<file path="src/rtl/fx_arb.sv">
// ---------------------------------------------------------------------------
// fx_arb : two-master arbiter for the fx register bus.
//
// Serialises single-byte read/write requests from master 0 (UART command
// master) and master 1 (SPI/MCU host) onto the single fx master port, and
// returns read data plus a one-cycle completion acknowledge to the owner.
//
// Build option:
//   FX_ARB_RR_EN  defined   -> round-robin arbitration (pointer toggles after
//                              every completed transaction, reset favours m0)
//                 undefined -> fixed priority, m0 always wins ties
//
// Parameter:
//   RD_LAT   cycles from the fx_rd pulse to the cycle in which fx_q is valid
//            (legal range 1..7)
//
// Ports:
//   clk_sys, rst_n                     clock, async active-low reset
//   mX_req/mX_we/mX_addr/mX_wdata      master X request (X = 0, 1)
//   mX_ack/mX_rdata                    master X completion / read data
//   fx_wr/fx_waddr/fx_data             fx bus write strobe, address, data
//   fx_rd/fx_raddr/fx_q                fx bus read strobe, address, data
//   busy                               high whenever the FSM is not IDLE
//
// All outputs are registers; they are computed from the next state so that
// strobes appear in the cycle the FSM occupies the matching state.
// ---------------------------------------------------------------------------
module fx_arb #(
  parameter int unsigned RD_LAT = 2
) (
  input  logic        clk_sys,
  input  logic        rst_n,
  input  logic        m0_req,
  input  logic        m0_we,
  input  logic [21:0] m0_addr,
  input  logic [7:0]  m0_wdata,
  output logic        m0_ack,
  output logic [7:0]  m0_rdata,
  input  logic        m1_req,
  input  logic        m1_we,
  input  logic [21:0] m1_addr,
  input  logic [7:0]  m1_wdata,
  output logic        m1_ack,
  output logic [7:0]  m1_rdata,
  output logic        fx_wr,
  output logic [21:0] fx_waddr,
  output logic [7:0]  fx_data,
  output logic        fx_rd,
  output logic [21:0] fx_raddr,
  input  logic [7:0]  fx_q,
  output logic        busy
);

  typedef enum logic [1:0] {
    IDLE  = 2'd0,
    ISSUE = 2'd1,
    WAIT  = 2'd2,
    DONE  = 2'd3
  } state_t;

  localparam logic [2:0] LAT_M1 = 3'(RD_LAT - 1);

  state_t      state_r, state_nxt;
  logic        owner_r, owner_nxt;
  logic        we_r, we_nxt;
  logic [21:0] addr_r, addr_nxt;
  logic [7:0]  wdata_r, wdata_nxt;
  logic [2:0]  cnt_r, cnt_nxt;
  logic        capture_s;
  logic        win_s;

  logic        fx_wr_r, fx_wr_nxt;
  logic [21:0] fx_waddr_r, fx_waddr_nxt;
  logic [7:0]  fx_data_r, fx_data_nxt;
  logic        fx_rd_r, fx_rd_nxt;
  logic [21:0] fx_raddr_r, fx_raddr_nxt;
  logic        m0_ack_r, m0_ack_nxt;
  logic        m1_ack_r, m1_ack_nxt;
  logic        busy_r, busy_nxt;
  logic [7:0]  m0_rdata_r;
  logic [7:0]  m1_rdata_r;

`ifdef FX_ARB_RR_EN
  // 0 favours m0, 1 favours m1
  logic        ptr_r;

  // Round-robin pointer: flips after every completed transaction
  always_ff @(posedge clk_sys or negedge rst_n) begin
    if (!rst_n) begin
      ptr_r <= 1'b0;
    end else if (state_r == DONE) begin
      ptr_r <= ~ptr_r;
    end else begin
      ptr_r <= ptr_r;
    end
  end

  // Winner select: a lone requester wins, a tie goes to the favoured master
  always_comb begin
    win_s = m1_req && (!m0_req || ptr_r);
  end
`else
  // Winner select: m1 wins only when m0 is not requesting
  always_comb begin
    win_s = m1_req && !m0_req;
  end
`endif

  // Next-state, transaction latch and read-capture decode
  always_comb begin
    state_nxt = state_r;
    owner_nxt = owner_r;
    we_nxt    = we_r;
    addr_nxt  = addr_r;
    wdata_nxt = wdata_r;
    cnt_nxt   = cnt_r;
    capture_s = 1'b0;
    case (state_r)
      IDLE: begin
        if (m0_req || m1_req) begin
          owner_nxt = win_s;
          we_nxt    = win_s ? m1_we    : m0_we;
          addr_nxt  = win_s ? m1_addr  : m0_addr;
          wdata_nxt = win_s ? m1_wdata : m0_wdata;
          state_nxt = ISSUE;
        end else begin
          state_nxt = IDLE;
        end
      end
      ISSUE: begin
        if (we_r) begin
          state_nxt = DONE;
        end else begin
          cnt_nxt   = LAT_M1;
          state_nxt = WAIT;
        end
      end
      WAIT: begin
        // fx_q is valid in the cycle where the countdown reaches zero
        if (cnt_r == 3'd0) begin
          capture_s = 1'b1;
          state_nxt = DONE;
        end else begin
          cnt_nxt = cnt_r - 3'd1;
        end
      end
      DONE: begin
        state_nxt = IDLE;
      end
      default: begin
        state_nxt = IDLE;
      end
    endcase
  end

  // Output decode from the state about to be entered, so strobes are registered
  always_comb begin
    fx_wr_nxt    = 1'b0;
    fx_waddr_nxt = 22'd0;
    fx_data_nxt  = 8'd0;
    fx_rd_nxt    = 1'b0;
    fx_raddr_nxt = 22'd0;
    m0_ack_nxt   = 1'b0;
    m1_ack_nxt   = 1'b0;
    busy_nxt     = (state_nxt != IDLE);
    if ((state_nxt == ISSUE) && we_nxt) begin
      fx_wr_nxt    = 1'b1;
      fx_waddr_nxt = addr_nxt;
      fx_data_nxt  = wdata_nxt;
    end else begin
      fx_wr_nxt    = 1'b0;
    end
    // read address is held from the strobe through the capture cycle
    if (!we_nxt && ((state_nxt == ISSUE) || (state_nxt == WAIT))) begin
      fx_raddr_nxt = addr_nxt;
      fx_rd_nxt    = (state_nxt == ISSUE);
    end else begin
      fx_raddr_nxt = 22'd0;
    end
    if (state_nxt == DONE) begin
      m0_ack_nxt = !owner_nxt;
      m1_ack_nxt = owner_nxt;
    end else begin
      m0_ack_nxt = 1'b0;
      m1_ack_nxt = 1'b0;
    end
  end

  // State, transaction latch and registered outputs
  always_ff @(posedge clk_sys or negedge rst_n) begin
    if (!rst_n) begin
      state_r    <= IDLE;
      owner_r    <= 1'b0;
      we_r       <= 1'b0;
      addr_r     <= 22'd0;
      wdata_r    <= 8'd0;
      cnt_r      <= 3'd0;
      fx_wr_r    <= 1'b0;
      fx_waddr_r <= 22'd0;
      fx_data_r  <= 8'd0;
      fx_rd_r    <= 1'b0;
      fx_raddr_r <= 22'd0;
      m0_ack_r   <= 1'b0;
      m1_ack_r   <= 1'b0;
      busy_r     <= 1'b0;
    end else begin
      state_r    <= state_nxt;
      owner_r    <= owner_nxt;
      we_r       <= we_nxt;
      addr_r     <= addr_nxt;
      wdata_r    <= wdata_nxt;
      cnt_r      <= cnt_nxt;
      fx_wr_r    <= fx_wr_nxt;
      fx_waddr_r <= fx_waddr_nxt;
      fx_data_r  <= fx_data_nxt;
      fx_rd_r    <= fx_rd_nxt;
      fx_raddr_r <= fx_raddr_nxt;
      m0_ack_r   <= m0_ack_nxt;
      m1_ack_r   <= m1_ack_nxt;
      busy_r     <= busy_nxt;
    end
  end

  // Read data capture into the owner's register; the other is left untouched
  always_ff @(posedge clk_sys or negedge rst_n) begin
    if (!rst_n) begin
      m0_rdata_r <= 8'd0;
      m1_rdata_r <= 8'd0;
    end else if (capture_s) begin
      if (owner_r) begin
        m1_rdata_r <= fx_q;
      end else begin
        m0_rdata_r <= fx_q;
      end
    end else begin
      m0_rdata_r <= m0_rdata_r;
      m1_rdata_r <= m1_rdata_r;
    end
  end

  assign fx_wr    = fx_wr_r;
  assign fx_waddr = fx_waddr_r;
  assign fx_data  = fx_data_r;
  assign fx_rd    = fx_rd_r;
  assign fx_raddr = fx_raddr_r;
  assign m0_ack   = m0_ack_r;
  assign m1_ack   = m1_ack_r;
  assign m0_rdata = m0_rdata_r;
  assign m1_rdata = m1_rdata_r;
  assign busy     = busy_r;

endmodule

</file>
<file path="config.mk">
export PLATFORM = ihp-sg13g2
export DESIGN_NAME = fx_arb
export DESIGN_NICKNAME = d
export VERILOG_FILES = /design/src/rtl/fx_arb.sv
export SDC_FILE = /design/constraint.sdc
export NUM_CORES = 1
export LEC_CHECK = 0
export ABC_AREA = 1
export ABC_CLOCK_PERIOD_IN_PS = 1500
export CORE_ASPECT_RATIO = 0.75
export CORE_MARGIN = 20
export CORE_UTILIZATION = 53
export DETAILED_ROUTE_END_ITERATION = 6
export DONT_BUFFER_PORTS = 1
export PLACE_DENSITY = 0.73
export SLEW_MARGIN = 40
export SYNTH_ARGS = -nofsm -noshare
export SYNTH_HDL_FRONTEND = slang
export SYNTH_SLANG_ARGS = --single-unit
</file>
<file path="constraint.sdc">
create_clock -name clk_sys -period 1.5 [get_ports clk_sys]
set_input_delay 0 -clock clk_sys [delete_from_list [all_inputs] [get_ports clk_sys]]
set_output_delay 0 -clock clk_sys [all_outputs]
set_load 0.01 [all_outputs]
</file>
<file path="ihp-sg13g2_excerpts/config.mk">
# Some lines of ihp-sg13g2/config.mk
# The design's config.mk overrides what is set with ?=.
export DONT_USE_CELLS += \
sg13g2_lgcp_1 \
sg13g2_sighold \
sg13g2_slgcp_1 \
sg13g2_dfrbp_2
export CORE_MARGIN ?= 17.5
export PLACE_DENSITY ?= 0.65
export MIN_ROUTING_LAYER    ?= Metal2
export MAX_ROUTING_LAYER    ?= Metal5
</file>
<file path="ihp-sg13g2_excerpts/tech.lef">
# Some lines of ihp-sg13g2/lef/sg13g2_tech.lef
LAYER Metal2
  TYPE ROUTING ;
  DIRECTION VERTICAL ;
  PITCH 0.48 ;
  WIDTH 0.20 ;
END Metal2
LAYER Metal3
  TYPE ROUTING ;
  DIRECTION HORIZONTAL ;
  PITCH 0.42 ;
  WIDTH 0.20 ;
END Metal3
LAYER Metal4
  TYPE ROUTING ;
  DIRECTION VERTICAL ;
  PITCH 0.48 ;
  WIDTH 0.20 ;
END Metal4
LAYER Metal5
  TYPE ROUTING ;
  DIRECTION HORIZONTAL ;
  PITCH 0.42 ;
  WIDTH 0.20 ;
END Metal5
# Some lines of ihp-sg13g2/lef/sg13g2_stdcell.lef
SITE CoreSite
  CLASS CORE ;
  SIZE 0.48 BY 3.78 ;
END CoreSite
</file>
<file path="ihp-sg13g2_excerpts/setRC.tcl">
# Some lines of ihp-sg13g2/setRC.tcl
# Resistance in kohm and capacitance in pF, per um of wire. Final timing uses extracted values instead.
set_layer_rc -layer Metal2 -resistance 2.53519E-03 -capacitance 1.69121E-04
set_layer_rc -layer Metal3 -resistance 1.54329E-03 -capacitance 1.82832E-04
set_layer_rc -layer Metal4 -resistance 6.31424E-04 -capacitance 1.66454E-04
set_layer_rc -layer Metal5 -resistance 6.84051E-04 -capacitance 8.57431E-05
set_wire_rc -signal -resistance 2.07259E-03 -capacitance 1.73072E-04
set_wire_rc -clock -resistance 2.48603E-03 -capacitance 1.44812E-04
</file>
<file path="ihp-sg13g2_excerpts/cells.lib">
/* Parts of the Liberty data used for synthesis and timing (excerpt, values as in the source). It
   holds, for a selection of cell families, the type with the most total area after synthesis (run
   1). Some cells of the worst setup path after layout (run 1) are included. Delay tables are given
   for some arcs of that path, cut to the rows and columns near its slews and loads. Where several
   tables fit an arc's edges, the slowest sets its delay; tables that set no delay on this path are
   left out. Further tables are examples, with their first few index points only. Other cells,
   attributes and tables are omitted. */
/* ihp-sg13g2/lib/sg13g2_stdcell_typ_1p20V_25C.lib */
library (sg13g2_stdcell_typ_1p20V_25C) {
  delay_model : table_lookup;
  capacitive_load_unit (1,pf);
  leakage_power_unit : "1pW";
  time_unit : "1ns";
  voltage_unit : "1V";
  nom_temperature : 25;
  nom_voltage : 1.2;
  operating_conditions (sg13g2_stdcell_typ_1p20V_25C) {
    process : 1;
    temperature : 25;
    voltage : 1.2;
  }
  lu_table_template (TIMING_DELAY_7x7ds1) {
    variable_1 : input_net_transition;
    variable_2 : total_output_net_capacitance;
  }
  power_lut_template (passive_POWER_7x1ds1) {
    variable_1 : input_transition_time;
  }
  cell (sg13g2_a22oi_1) {
    area : 10.8486;
    cell_leakage_power : 138.865;
    pin (Y) {
      direction : "output";
      function : "!((A1*A2)+(B1*B2))";
      max_capacitance : 0.3;
      timing () {
        related_pin : "A2";
        timing_sense : negative_unate;
        timing_type : combinational;
        when : "(A1 * B1)";
        cell_fall (TIMING_DELAY_7x7ds1) {
          index_1 ("0.0186, 0.0966, 0.174");
          index_2 ("0.001, 0.0234");
          values ( \
            "0.0483823, 0.143352", \
            "0.0785711, 0.180684", \
            "0.0991092, 0.213344" \
          );
        }
      }
    }
    pin (A1) {
      direction : "input";
      capacitance : 0.00310361;
    }
    pin (A2) {
      direction : "input";
      capacitance : 0.00309569;
    }
    pin (B1) {
      direction : "input";
      capacitance : 0.00303787;
    }
    pin (B2) {
      direction : "input";
      capacitance : 0.00301539;
    }
  }
  cell (sg13g2_buf_2) {
    area : 9.072;
    pin (X) {
      direction : "output";
      function : "A";
      max_capacitance : 0.6;
      timing () {
        related_pin : "A";
        timing_sense : positive_unate;
        timing_type : combinational;
        cell_rise (TIMING_DELAY_7x7ds1) {
          index_1 ("0.0966, 0.174");
          index_2 ("0.001, 0.0468");
          values ( \
            "0.0935084, 0.164723", \
            "0.117733, 0.190429" \
          );
        }
      }
    }
    pin (A) {
      direction : "input";
      capacitance : 0.00261926;
    }
  }
  cell (sg13g2_dfrbpq_1) {
    area : 48.9888;
    cell_leakage_power : 510.516;
    pin (Q) {
      direction : "output";
      function : "IQ";
      max_capacitance : 0.3;
      timing () {
        related_pin : "CLK";
        timing_sense : non_unate;
        timing_type : rising_edge;
        cell_fall (TIMING_DELAY_7x7ds1) {
          index_1 ("0.0186, 0.0966");
          index_2 ("0.0234, 0.039");
          values ( \
            "0.209118, 0.243731", \
            "0.246853, 0.281603" \
          );
        }
      }
    }
    pin (CLK) {
      direction : "input";
      capacitance : 0.00276968;
      internal_power () {
        rise_power (passive_POWER_7x1ds1) {
          index_1 ("0.0186, 0.0966, 0.174");
          values ( \
            "0.0110468, 0.0106605, 0.0106869" \
          );
        }
      }
    }
    pin (D) {
      direction : "input";
      capacitance : 0.00141962;
    }
    pin (RESET_B) {
      direction : "input";
      capacitance : 0.00508666;
    }
    ff (IQ,IQN) {
      clear : "RESET_B'";
      clocked_on : "CLK";
      next_state : "D";
    }
  }
  cell (sg13g2_inv_1) {
    area : 5.4432;
    cell_leakage_power : 63.0032;
    pin (Y) {
      direction : "output";
      function : "!(A)";
      max_capacitance : 0.3;
      timing () {
        related_pin : "A";
        timing_sense : negative_unate;
        timing_type : combinational;
        cell_rise (TIMING_DELAY_7x7ds1) {
          index_1 ("0.0186, 0.0966");
          index_2 ("0.001, 0.0234");
          values ( \
            "0.0205647, 0.0848969", \
            "0.0398334, 0.127379" \
          );
        }
      }
    }
    pin (A) {
      direction : "input";
      capacitance : 0.00286745;
    }
  }
  cell (sg13g2_nor3_2) {
    area : 16.3296;
    pin (Y) {
      direction : "output";
      function : "!(A+B+C)";
      max_capacitance : 0.6;
      timing () {
        related_pin : "A";
        timing_sense : negative_unate;
        timing_type : combinational;
        cell_rise (TIMING_DELAY_7x7ds1) {
          index_1 ("0.0186, 0.0966");
          index_2 ("0.001, 0.0468");
          values ( \
            "0.0698204, 0.274513", \
            "0.0948904, 0.301871" \
          );
        }
      }
    }
    pin (A) {
      direction : "input";
      capacitance : 0.00575969;
    }
    pin (B) {
      direction : "input";
      capacitance : 0.0057518;
    }
    pin (C) {
      direction : "input";
      capacitance : 0.00557185;
    }
  }
  cell (sg13g2_o21ai_1) {
    area : 9.072;
    cell_leakage_power : 126.64;
    pin (Y) {
      direction : "output";
      function : "!((A1+A2)*B1)";
      max_capacitance : 0.3;
    }
    pin (A1) {
      direction : "input";
      capacitance : 0.00337155;
    }
    pin (A2) {
      direction : "input";
      capacitance : 0.0033406;
    }
    pin (B1) {
      direction : "input";
      capacitance : 0.00320963;
    }
  }
}
</file>
# ---- Word level (Yosys, flattened, before mapping)
# Index checks and enable logic that the tools add are counted.
dict set report classes {
  multipliers 0
  magnitude_cmp 0
  n_addsub 1
  n_bitwise 1
  reduce_logical 15
  mux 27
  div 0
  n_shift 0
  n_eq_ne 8
}
# cell count
set ops {}
lappend ops {{22-bit 2-to-1 mux} 5}
lappend ops {{8-bit 2-to-1 mux} 4}
lappend ops {{1-bit 2-to-1 mux} 13}
lappend ops {{2-bit == test, second input constant} 4}
lappend ops {{2-bit case mux with 4 select lines} 1}
lappend ops {{3-bit 2-to-1 mux} 2}
lappend ops {{3-bit case mux with 2 select lines} 1}
lappend ops {{2-bit by 1-bit == test with 1-bit output, second input constant} 2}
lappend ops {{2-bit inequality test, second input constant} 2}
lappend ops {{2-bit AND reduction} 2}
lappend ops {{2-bit nonzero test} 2}
lappend ops {{1-bit logical AND} 3}
lappend ops {{1-bit zero test} 3}
lappend ops {{3-bit zero test} 1}
lappend ops {{3-bit AND reduction} 1}
lappend ops {{3-bit by 1-bit subtractor with 3-bit output, second input constant} 1}
lappend ops {{2-bit zero test} 1}
lappend ops {{1-bit logical OR} 2}
lappend ops {{2-bit 2-to-1 mux} 1}
lappend ops {{1-bit inverter} 1}
dict set report totals {
  elab_cells 68
  n_memories 0
  out_inout_bits 73
  rom_bits 0
  regBits 110
  latchBits 0
  inputBits 74
  ram_bits 0
}

# ---- Depth between registers and ports, before layout
# Gate-level depths: netlist (run 1).
dict set report depth {
  word_depth 8
  ltp_mapped 10
  depth_no_buf 9
}

# ---- Worst setup path after synthesis (run 1)
# No wires, ideal clock.
dict set report synth_path {
  path_type {register to register}
  start {reg state_r[0]}
  end {reg fx_raddr_r[10], in the netlist fx_raddr[10]}
  setup_time_ns 0.120
  required_time_ns 1.380
  arrival_ns 0.920
  path_buffers 1
  path_stages_with_launch 8
  slack_ns 0.460
  synth_period_minus_slack_ns 1.040
  path_cell_list {dfrbpq_1 nor2_1 nand2_2 nand4_1 nor2_1 nor2b_2 buf_4 nor2b_1}
}
dict set report synth_via {
  elab_chain_len 6
  word_cells_on_any_way 14
}
# item line_no
set synth_lines {}
lappend synth_lines {{from (decl)} 63} ;# state_t state_r, state_nxt;
lappend synth_lines {{from (signal assigned)} 207} ;# state_r <= state_nxt;
lappend synth_lines {{2-bit == test (tied with other cells)} 118} ;# case (state_r)
lappend synth_lines {{2-bit case mux with 4 select lines} 118}
lappend synth_lines {{2-bit by 1-bit == test with 1-bit output or 2-bit == test (tied branches)} 174} ;# if (!we_nxt && ((state_nxt == ISSUE) || (state_nxt == WAIT))) begin
lappend synth_lines {{1-bit logical OR} 174}
lappend synth_lines {{1-bit logical AND} 174}
lappend synth_lines {{22-bit 2-to-1 mux (*)} 174}
lappend synth_lines {{named net fx_raddr_nxt[10]} 76} ;# logic [21:0] fx_raddr_r, fx_raddr_nxt;
lappend synth_lines {{to (signal assigned)} 217} ;# fx_raddr_r <= fx_raddr_nxt;
lappend synth_lines {{to (decl)} 76}
# The timed path passes the listed nets; every way through them passes the cells marked *.
# A chain may end at the register's enable or synchronous reset.

# ---- Worst setup path in the final report (run 1)
dict set report layout_path {
  start {reg state_r[0]}
  end {reg fx_data_r[2], in the netlist fx_data[2]}
}
dict set report layout_via {
  elab_chain_len 5
  word_cells_on_any_way 11
}
# item line_no
set layout_lines {}
lappend layout_lines {{2-bit == test (tied with other cells)} 118}
lappend layout_lines {{2-bit case mux with 4 select lines} 118}
lappend layout_lines {{2-bit by 1-bit == test with 1-bit output} 166} ;# if ((state_nxt == ISSUE) && we_nxt) begin
lappend layout_lines {{1-bit logical AND} 166}
lappend layout_lines {{8-bit 2-to-1 mux (*)} 166}
lappend layout_lines {{named net fx_data_nxt[2]} 74} ;# logic [7:0] fx_data_r, fx_data_nxt;
lappend layout_lines {{to (signal assigned)} 215} ;# fx_data_r <= fx_data_nxt;
lappend layout_lines {{to (decl)} 74}
# Marks and branches as above.

# ---- Cells and area after synthesis (run 1), for the excerpt's cell types
# cell count total_area_um2
set synth_cells_by_type {}
lappend synth_cells_by_type {dfrbpq_1 108 5290.8}
lappend synth_cells_by_type {o21ai_1 41 372.0}
lappend synth_cells_by_type {inv_1 57 310.3}
lappend synth_cells_by_type {a22oi_1 25 271.2}
lappend synth_cells_by_type {nor3_2 1 16.3}
lappend synth_cells_by_type {buf_2 1 9.1}
lappend synth_cells_by_type {{other types (17)} 134 1199.3}
lappend synth_cells_by_type {total 367 7468.9}

# ---- Cell delays on the worst setup path of the routed design (run 1)
# Loads are pin plus wire capacitance. Wire resistance can move a delay away from a plain table lookup.
dict set report layout_path_start {
  path_type {register to register}
  launch_clock_arrival_ns 0.3372
}
# cell pins edge_in_out input_wire_delay_ns input_transition_ns fanout output_load_pF cell_delay_ns out_arrival_ns
set layout_arcs {}
lappend layout_arcs {dfrbpq_1 CLK->Q rise->fall 0.0000 0.0366 5 0.0274 0.2266 0.5638}
lappend layout_arcs {nor3_2 A->Y fall->rise 0.0002 0.0897 2 0.0075 0.1220 0.6860}
lappend layout_arcs {buf_1 A->X rise->rise 0.0000 0.0862 5 0.0307 0.1649 0.8509}
lappend layout_arcs {buf_2 A->X rise->rise 0.0006 0.1311 8 0.0462 0.1744 1.0259}
lappend layout_arcs {a22oi_1 A2->Y rise->fall 0.0005 0.1030 1 0.0053 0.1002 1.1266}
lappend layout_arcs {dlygate4sd3_1 A->X fall->fall 0.0001 0.0713 1 0.0057 0.4044 1.5310}
lappend layout_arcs {nand2b_1 A_N->Y fall->fall 0.0001 0.0442 1 0.0033 0.0832 1.6143}
lappend layout_arcs {inv_1 A->Y fall->rise 0.0000 0.0364 1 0.0022 0.0287 1.6430}
dict set report layout_capture {
  arrival_ns 1.6430
  required_time_ns 1.7264
  slack_ns 0.0834
}

==> qor.csv, run 1 <==
metric,value,unit
Routed Antenna Nets,0,
Tap Count,0,
Setup WS post-layout,83.4,ps
max-fanout violation count,1,
most common cell in the netlist,dfrbpq_1,
highest routed layer,Metal4,
combinational power share,0.201,
most common library cells after synthesis,"dfrbpq_1 (108), inv_1 (57), o21ai_1 (41), nand2_1 (35), nor2b_1 (27)",
setup tns final,0,ps
syn_area_per_cell,20.4,um^2
violated checks,"hold timing, fanout limit",
fin crit period,1420,ps
Max Clock Skew,5.83,ps
cell area after synthesis,7470,um^2
Worst Hold Class,in2async,
CP arrival,1640,ps
R2R Setup Slk,80,ps
post-synth cell types,23,
reg-to-reg startpoint,state_r[0]$_DFF_PN0_,
largest net degree at the start of global routing,109,
Finished Cell Area,9230,um^2
WP data required,1730,ps
Setup crit start,state_r[0]$_DFF_PN0_,
critical path class,reg2reg,
Num CTS Buffers,17,
Clock power frac,0.165,
via count,2902,
setup violators final,0,
Max-slew headroom,0.874,
number of top-level pins,147,
Fin. Hold Viols,108,
Worst-Margin Slew,316,ps
"CTS clk-pin slew, worst paths",40,ps
nets,553,
YS warnings,1,
highest achievable clock rate,706,MHz
Filler cells,555,
Hold Buf Count CTS,78,
Multi-input gate area,1710,um^2
Reg power frac,0.634,
Initial Util,0.556,
total grt overflow,0,
Internal,6.89,mW
All-Layer GR Usage,0.0851,
Vias/cell,6.03,
H-Tree Level Count,4,
Max Cap Viol,0,
wire per inst,33.1,um
outcome,finished with violations,
Area after DPL,7500,um^2
"wirelength, routed",15900,um
Setup crit start kind,flop,
share of layout cells above drive strength 1,0.0582,
Critical Path Sink Type,flop,
worst hold slack,-227,ps
P_leak,344,nW
VDD IR max,11.8,mV
clk sink count,108,
post-synthesis sequential area ratio,0.708,
global-route wire length before repair,23200,um
Mapped Cells,367,
Max Transition Viols Final,0,
storage element area,5290,um^2
Area growth syn-to-layout,23.5,%
Detail Placement HPWL,10600,um
initial antenna violation count,0,
DP Worst Slack,130,ps
pwr/cell area,967,nW/um^2
DR iter-0 viols,258,
Die X,177,um
CP endpoint,fx_data[2]$_DFF_PN0_,
r2r endpoint,fx_data[2]$_DFF_PN0_,
die area,25300,um^2
Core ar.,13400,um^2
Metal2 WL,8480,um
total power,8.92,mW
switching pwr,2.03,mW
Die Y,143,um
post-layout util,0.686,
clock insertion delay at the later pin of the skew report,340,ps
Post-synth top flop,dfrbpq_1,
routed wl Metal4,306,um
Synth top area share,0.708,
clock root buffer master,buf_4,
DR WL Metal3,7120,um
Reg2Reg Depth,7,
vias in the first global route,2992,
Buffers on Ports,0,
First-pass DRT Iterations,4,
#FFs+latches synth,108,
"Period Utilization, post-route",0.944,
Clock Tree Buf Depth,2,
maximum net fanout on the critical path,8,
DR DRC count,0,
Synth area leader,dfrbpq_1,
# diodes,0,
Mapped Nets,441,
CTS tree,built,
GPL Wtd Cong,0.560,
main area contributors after synthesis,"dfrbpq_1 (71%), o21ai_1 (5.0%), inv_1 (4.2%), a22oi_1 (3.6%), nand2_1 (3.4%)",
Rows,26,
fraction of power spent switching nets,0.227,
-- per-layer routing --
metal	GRT usage	vias to the layer above
Metal4	0.000555	0
Metal1	-	1481
Metal3	0.132	60
Metal5	0	-
Metal2	0.219	1361
-- power by group through the flow --
| stage | clock network [mW] | registers (mW) | logic [mW] |
|---|---|---|---|
| 2_1_floorplan | 0 | 5.55 | 1.16 |
| 3_3_place_gp | 0 | 5.69 | 1.44 |
| 3_5_place_dp | 0 | 5.70 | 1.50 |
| 4_1_cts | 1.51 | 5.66 | 1.74 |
| 5_1_grt | 1.59 | 5.72 | 2.00 |
| 6_report | 1.47 | 5.65 | 1.80 |
-- critical path, cell delays in order (launching register included) --
cell and delay [ps]:
dfrbpq_1 230, nor3_2 120, buf_1 160, buf_2 170, a22oi_1 100, dlygate4sd3_1 400, nand2b_1 80, inv_1 30
-- final cells by class --
type	count	share of cell area
clock buffer	17	0.0425
inverter	59	0.0352
clock inverter	4	0.00236
sequential	108	0.573
multi-input combinational	186	0.185
timing repair buffer	107	0.162
-- placed cells by master, fill, tap and decap left out --
cell,instances
a21oi_1,2
a221oi_1,4
a22oi_1,25
and2_1,12
buf_1,25
buf_2,4
buf_4,1
buf_8,16
dfrbpq_1,108
dlygate4sd3_1,78
inv_1,61
inv_2,2
nand2_1,35
nand2_2,2
nand2b_1,15
nand3_1,6
nand4_1,1
nor2_1,10
nor2_2,1
nor2b_1,27
nor2b_2,1
nor3_2,1
o21ai_1,41
xnor2_1,2
xor2_1,1
-- timing repair --
item	in CTS	in global routing
endpoints found under the setup margin	0	15
resized for setup	0	4
hold endpoints to repair	205	108
setup buffers	0	5
-- stage by stage --
stage | hold WS (ps) | std cells
finish | -227 | 481
global route | -218 | 481
floorplan | 97.0 | 367
CTS | -195 | 476
detailed placement | 135 | 377
global placement | 127 | 377
-- sequential cells by signal, summed over array words and instances (netlist names), 2 cells and up --
signal and flops:
wdata_r 6, cnt_r 3, m1_rdata 8, addr_r 22, m0_rdata 8, fx_waddr 22
fx_raddr 22, fx_data 8, state_r 2
-- cells by family (layout without fill, tap and decap cells) --
| family | after synthesis | in the layout | share of synthesized area |
|---|---|---|---|
| compound gates | 72 | 72 | 0.0963 |
| xor+xnor | 3 | 3 | 0.00583 |
| buf+inv | 73 | 187 | 0.0636 |
| flops | 108 | 108 | 0.708 |
| simple gates | 111 | 111 | 0.126 |
-- how the worst min path moves through the flow --
stage                     slack (ps)                       to        start  cells past startpoint
after detailed placement         130  m0_rdata[7]$_DFFE_PN0P_      fx_q[7]                      2
after floorplan                  100      addr_r[0]$_DFF_PN0_        rst_n                      0
after global placement           130     wdata_r[0]$_DFF_PN0_  m0_wdata[0]                      2
final                           -230   fx_waddr[15]$_DFF_PN0_        rst_n                      0
after CTS                       -190     addr_r[15]$_DFF_PN0_        rst_n                      0
after global routing            -220          fx_wr$_DFF_PN0_        rst_n                      0
Power figures use the tool's default switching activity.
==> run 2, diff against run 1 <==
- ABC_CLOCK_PERIOD_IN_PS: 1500 -> 1400
- GPL_ROUTABILITY_DRIVEN: not set -> 0
- clock period: 1.5 -> 1.4 ns (I/O delays scaled with it)
==> run 2 against run 1 <==
  * The flow still finishes with violations (hold timing, fanout limit)
  * Clock skew rose by 1.7 ps
  * Non-clock buffer count fell by 6
  * Largest power group unchanged
  * Critical endpoint is now fx_raddr[0]$_DFF_PN0_
  * Setup slack improved by 4.0 ps
  * Clock-buffer cell count did not move
  * Sequential cell count did not move
  * Global-route usage barely moved
  * Critical path depth did not move
  * Clock power rose by 7%
  * Design area fell by 0.67%
  * Die area did not move
  * First-iteration DRC count fell by 32%
  * Sequential power rose by 7.3%
==> qor.csv, run 2 (synthesis gave the netlist of run 1 again) <==
metric,value,unit,change
P_leak,348,nW,was 344 nW
die area,25300,um^2,unchanged
violated checks,"hold timing, fanout limit",,unchanged
DR DRC count,0,,unchanged
post-layout util,0.682,,was 0.686
Die Y,143,um,unchanged
Area growth syn-to-layout,22.7,%,was 23.5%
worst hold slack,-224,ps,was -227 ps
fin crit period,1310,ps,was 1420 ps
Setup crit start,state_r[0]$_DFF_PN0_,,unchanged
VDD IR max,15.0,mV,was 11.8 mV
crit-path cells,nor2_2 > nand2_1 > inv_4 > a22oi_1 > dlygate4sd3_1 > o21ai_1 > nor2b_1,,was nor3_2 > buf_1 > buf_2 > a22oi_1 > dlygate4sd3_1 > nand2b_1 > inv_1
clk sink count,108,,unchanged
Setup crit start kind,flop,,unchanged
Detail Placement HPWL,10700,um,was 10600 um
First-pass DRT Iterations,4,,unchanged
"commonest non-fill, non-tap cells in the layout","dfrbpq_1 (108), dlygate4sd3_1 (73), inv_1 (61)",,"was dfrbpq_1 (108), dlygate4sd3_1 (78), inv_1 (61)"
outcome,finished with violations,,unchanged
initial antenna violation count,0,,unchanged
Finished Cell Area,9170,um^2,was 9230 um^2
# diodes,0,,unchanged
Max Clock Skew,7.55,ps,was 5.83 ps
Max-slew headroom,0.865,,was 0.874
"CTS clk-pin slew, worst paths",40,ps,about the same
Max Transition Viols Final,0,,unchanged
"most common cell after layout, fill and taps aside",dfrbpq_1,,unchanged
Die X,177,um,unchanged
setup violators final,0,,unchanged
clock insertion delay at the later pin of the skew report,340,ps,about the same
Fin. Hold Viols,108,,unchanged
wire per inst,33.7,um,was 33.1 um
Worst-Margin Slew,338,ps,was 316 ps
H-Tree Level Count,4,,unchanged
CP max stage delay,400,ps,about the same
CP endpoint,fx_raddr[0]$_DFF_PN0_,,was fx_data[2]$_DFF_PN0_
critical path class,reg2reg,,unchanged
Critical-path top delay cell,dlygate4sd3_1,,unchanged
Max Cap Viol,0,,unchanged
Clock power frac,0.167,,was 0.165
max-fanout violation count,1,,unchanged
vias in the first global route,3031,,was 2992
global-route wire length before repair,23400,um,was 23200 um
All-Layer GR Usage,0.0855,,was 0.0851
Hold Buf Count CTS,73,,was 78
Num CTS Buffers,17,,unchanged
total grt overflow,0,,unchanged
r2r endpoint,fx_raddr[0]$_DFF_PN0_,,was fx_data[2]$_DFF_PN0_
nets,547,,was 553
Reg2Reg Depth,7,,unchanged
switching pwr,2.14,mW,was 2.03 mW
Area after DPL,7530,um^2,was 7500 um^2
CTS tree,built,,unchanged
"Period Utilization, post-route",0.938,,was 0.944
reg-to-reg startpoint,state_r[0]$_DFF_PN0_,,unchanged
Internal,7.29,mW,was 6.89 mW
Rows,26,,unchanged
Core ar.,13400,um^2,unchanged
R2R Setup Slk,90,ps,was 80 ps
highest achievable clock rate,762,MHz,was 706 MHz
Routed Antenna Nets,0,,unchanged
share of layout cells above drive strength 1,0.0653,,was 0.0582
Worst Hold Class,in2async,,unchanged
fraction of power spent switching nets,0.227,,about the same
"wirelength, routed",16000,um,was 15900 um
Vias/cell,6.09,,was 6.03
via count,2893,,was 2902
Tap Count,0,,unchanged
DR iter-0 viols,176,,was 258
total power,9.43,mW,was 8.92 mW
Reg power frac,0.642,,was 0.634
Initial Util,0.556,,unchanged
Clock Tree Buf Depth,2,,unchanged
largest net degree at the start of global routing,109,,unchanged
pwr/cell area,1030,nW/um^2,was 967 nW/um^2
combinational power share,0.191,,was 0.201
CP arrival,1530,ps,was 1640 ps
clock root buffer master,buf_4,,unchanged
setup tns final,0,ps,unchanged
number of top-level pins,147,,unchanged
Critical Path Sink Type,flop,,unchanged
maximum net fanout on the critical path,6,,was 8
WP data required,1610,ps,was 1730 ps
Buffers on Ports,0,,unchanged
-- run 2: changes by cell type in the layout (fill, tap and decap cells not counted) --
cell / change
inv_4: +1
buf_4: +3
buf_2: -1
inv_2: -1
nor2_2: +1
dlygate4sd3_1: -5
buf_1: -3
nor2_1: -1
-- run 2: metal layers --
layer | GRT usage | vias to the layer above | wire [um]
Metal1 | - | 1474 | -
Metal5 | 0 | - | 0
Metal3 | 0.132 | 52 | 6930
Metal4 | 0.00241 | 0 | 404
Metal2 | 0.219 | 1367 | 8650
-- run 2: power by group through the flow --
stage          registers, mW  logic (mW)  clock network (mW)
5_1_grt                 6.13        2.03                1.70
3_3_place_gp            6.10        1.54                   0
6_report                6.06        1.81                1.57
2_1_floorplan           5.95        1.25                   0
3_5_place_dp            6.10        1.63                   0
4_1_cts                 6.06        1.75                1.60
-- run 2: cell type report --
class                   instances  area (um^2)
flip-flops and latches        108         5290
fillers                       558         4280
multi-input cells             186         1710
repair buffers                101         1420
clock buffers                  17          392
inverters                      59          328
clock inverters                 4         21.8
-- run 2: what timing repair did --
action                     CTS  global route
resized for setup            0             7
setup endpoints to repair    0            22
hold endpoints to repair   205           108
setup buffers                0             1
-- run 2: worst min-delay path by stage --
stage / slack [ps] / cells after the start / end
after global placement: 130 / 2 / wdata_r[7]$_DFF_PN0_
after CTS: -190 / 0 / addr_r[17]$_DFF_PN0_
final: -220 / 0 / fx_waddr[19]$_DFF_PN0_
after floorplan: 100 / 0 / addr_r[0]$_DFF_PN0_
after global routing: -200 / 0 / fx_waddr[19]$_DFF_PN0_
after detailed placement: 130 / 2 / wdata_r[7]$_DFF_PN0_
-- run 2: stage by stage --
| stage | std cells | setup WS, ps |
|---|---|---|
| 3_3_place_gp | 380 | 171 |
| 5_1_grt | 475 | -20.5 |
| 4_1_cts | 474 | 24.7 |
| 3_5_place_dp | 380 | 78.1 |
| 2_1_floorplan | 367 | 360 |
| 6_report | 475 | 87.5 |
-- run 2: critical path: cells and delay by family, from the launching register on --
kind / cells / cell delay, ps
buf+inv: 2 / 480
simple gates: 3 / 350
flops: 1 / 240
compound gates: 2 / 120
==> run 3, diff against run 2 <==
- CORE_ASPECT_RATIO: 0.75 -> not set
==> run 3 against run 2 <==
  * The flow still finishes with violations (hold timing, fanout limit)
  * Final cell count increased by 1.3%
  * Critical path depth down 1
  * Highest routed layer unchanged
  * Largest power group unchanged
  * Critical endpoint is now fx_data[7]$_DFF_PN0_
  * Non-clock buffer count grew 6
  * Routed wire length grew 4.2%
  * Largest cell class unchanged
==> qor.csv, run 3 (synthesis gave the netlist of run 1 again) <==
metric,value,unit,change
outcome,finished with violations,,unchanged
violated checks,"hold timing, fanout limit",,unchanged
share of layout cells above drive strength 1,0.0665,,was 0.0653
Max Cap Viol,0,,unchanged
dpl cells,379,,was 380
DP Worst Slack,108,ps,was 78.1 ps
Detail Placement HPWL,10600,um,was 10700 um
maximum net fanout on the critical path,6,,unchanged
r2r endpoint,fx_data[7]$_DFF_PN0_,,was fx_raddr[0]$_DFF_PN0_
highest achievable clock rate,737,MHz,was 762 MHz
Core ar.,13400,um^2,unchanged
setup violators final,0,,unchanged
Critical Path Sink Type,flop,,unchanged
Tap Count,0,,unchanged
CP arrival,1570,ps,was 1530 ps
pwr/cell area,1040,nW/um^2,was 1030 nW/um^2
via count,2932,,was 2893
Vias/cell,6.10,,was 6.09
number of top-level pins,147,,unchanged
Setup crit start,state_r[0]$_DFF_PN0_,,unchanged
reg-to-reg startpoint,state_r[0]$_DFF_PN0_,,unchanged
initial antenna violation count,0,,unchanged
# diodes,0,,unchanged
DR iter-0 viols,225,,was 176
Initial Util,0.556,,unchanged
largest net degree at the start of global routing,109,,unchanged
Fin. Hold Viols,108,,unchanged
post-layout util,0.687,,was 0.682
CTS tree,built,,unchanged
Area after DPL,7520,um^2,was 7530 um^2
die area,25200,um^2,was 25300 um^2
VDD IR max,10.4,mV,was 15.0 mV
Max Clock Skew,4.37,ps,was 7.55 ps
Area growth syn-to-layout,23.6,%,was 22.7%
Worst Hold Class,in2async,,unchanged
Finished Cell Area,9230,um^2,was 9170 um^2
All-Layer GR Usage,0.0910,,was 0.0855
Clock Tree Buf Depth,2,,unchanged
R2R Setup Slk,40,ps,was 90 ps
Setup crit start kind,flop,,unchanged
Die X,159,um,was 177 um
Buffers on Ports,0,,unchanged
P_leak,341,nW,was 348 nW
"most common cell after layout, fill and taps aside",dfrbpq_1,,unchanged
global-route wire length before repair,24900,um,was 23400 um
DR DRC count,0,,unchanged
setup tns final,0,ps,unchanged
Num CTS Buffers,17,,unchanged
total grt overflow,0,,unchanged
"commonest non-fill, non-tap cells in the layout","dfrbpq_1 (108), dlygate4sd3_1 (76), inv_1 (61)",,"was dfrbpq_1 (108), dlygate4sd3_1 (73), inv_1 (61)"
max-fanout violation count,1,,unchanged
vias in the first global route,3131,,was 3031
nets,553,,was 547
Rows,30,,was 26
critical path class,reg2reg,,unchanged
Max-slew headroom,0.896,,was 0.865
"Period Utilization, post-route",0.969,,was 0.938
wire per inst,34.6,um,was 33.7 um
total power,9.56,mW,was 9.43 mW
Final Non-Filler Cells,481,,was 475
clock insertion delay at the later pin of the skew report,340,ps,about the same
fin crit period,1360,ps,was 1310 ps
Routed Antenna Nets,0,,unchanged
Max Transition Viols Final,0,,unchanged
H-Tree Level Count,4,,unchanged
First-pass DRT Iterations,4,,unchanged
WP data required,1620,ps,was 1610 ps
Setup WS post-layout,44.0,ps,was 87.5 ps
Worst-Margin Slew,260,ps,was 338 ps
clk sink count,108,,unchanged
clock root buffer master,buf_4,,unchanged
"wirelength, routed",16700,um,was 16000 um
Die Y,159,um,was 143 um
Reg2Reg Depth,6,,was 7
worst hold slack,-236,ps,was -224 ps
"CTS clk-pin slew, worst paths",40,ps,about the same
==> run 3: how the worst max path moves through the flow <==
| stage | endpoint | slack (ps) |
|---|---|---|
| floorplan | fx_raddr[10]$_DFF_PN0_ | 360 |
| CTS | fx_raddr[21]$_DFF_PN0_ | 10 |
| global placement | fx_raddr[12]$_DFF_PN0_ | 150 |
| finish | fx_data[7]$_DFF_PN0_ | 40 |
| detailed placement | fx_raddr[17]$_DFF_PN0_ | 110 |
| global route | fx_data[7]$_DFF_PN0_ | -10 |
==> run 3: final cells by class <==
type / count / area (um^2)
multi-input cells: 186 / 1710
inverters: 59 / 328
clock inverters: 4 / 21.8
flip-flops and latches: 108 / 5290
clock buffers: 17 / 392
repair buffers: 107 / 1490
fillers: 563 / 4210
==> run 3: layer usage <==
metal | global-route usage | wire, um
Metal5 | 0 | 0
Metal4 | 0.00554 | 734
Metal3 | 0.133 | 6920
Metal2 | 0.238 | 9000
==> run 3: where the power goes <==
group / internal, mW / switching (mW)
logic: 0.899 / 1.01
clock network: 0.872 / 0.724
registers: 5.61 / 0.445
==> run 3: timing repair <==
action | CTS | global route
gates resized for setup | 0 | 7
endpoints found under the setup margin | 0 | 17
setup buffers | 0 | 5
hold buffers | 76 | 1
hold endpoints to repair | 207 | 110
==> run 3: critical path, cell delays in order, from the launching register on <==
cell           delay [ps]
dfrbpq_1              230
nor2_2                120
nand2_2               110
buf_2                 130
a22oi_1               130
a21oi_1                90
dlygate4sd3_1         420
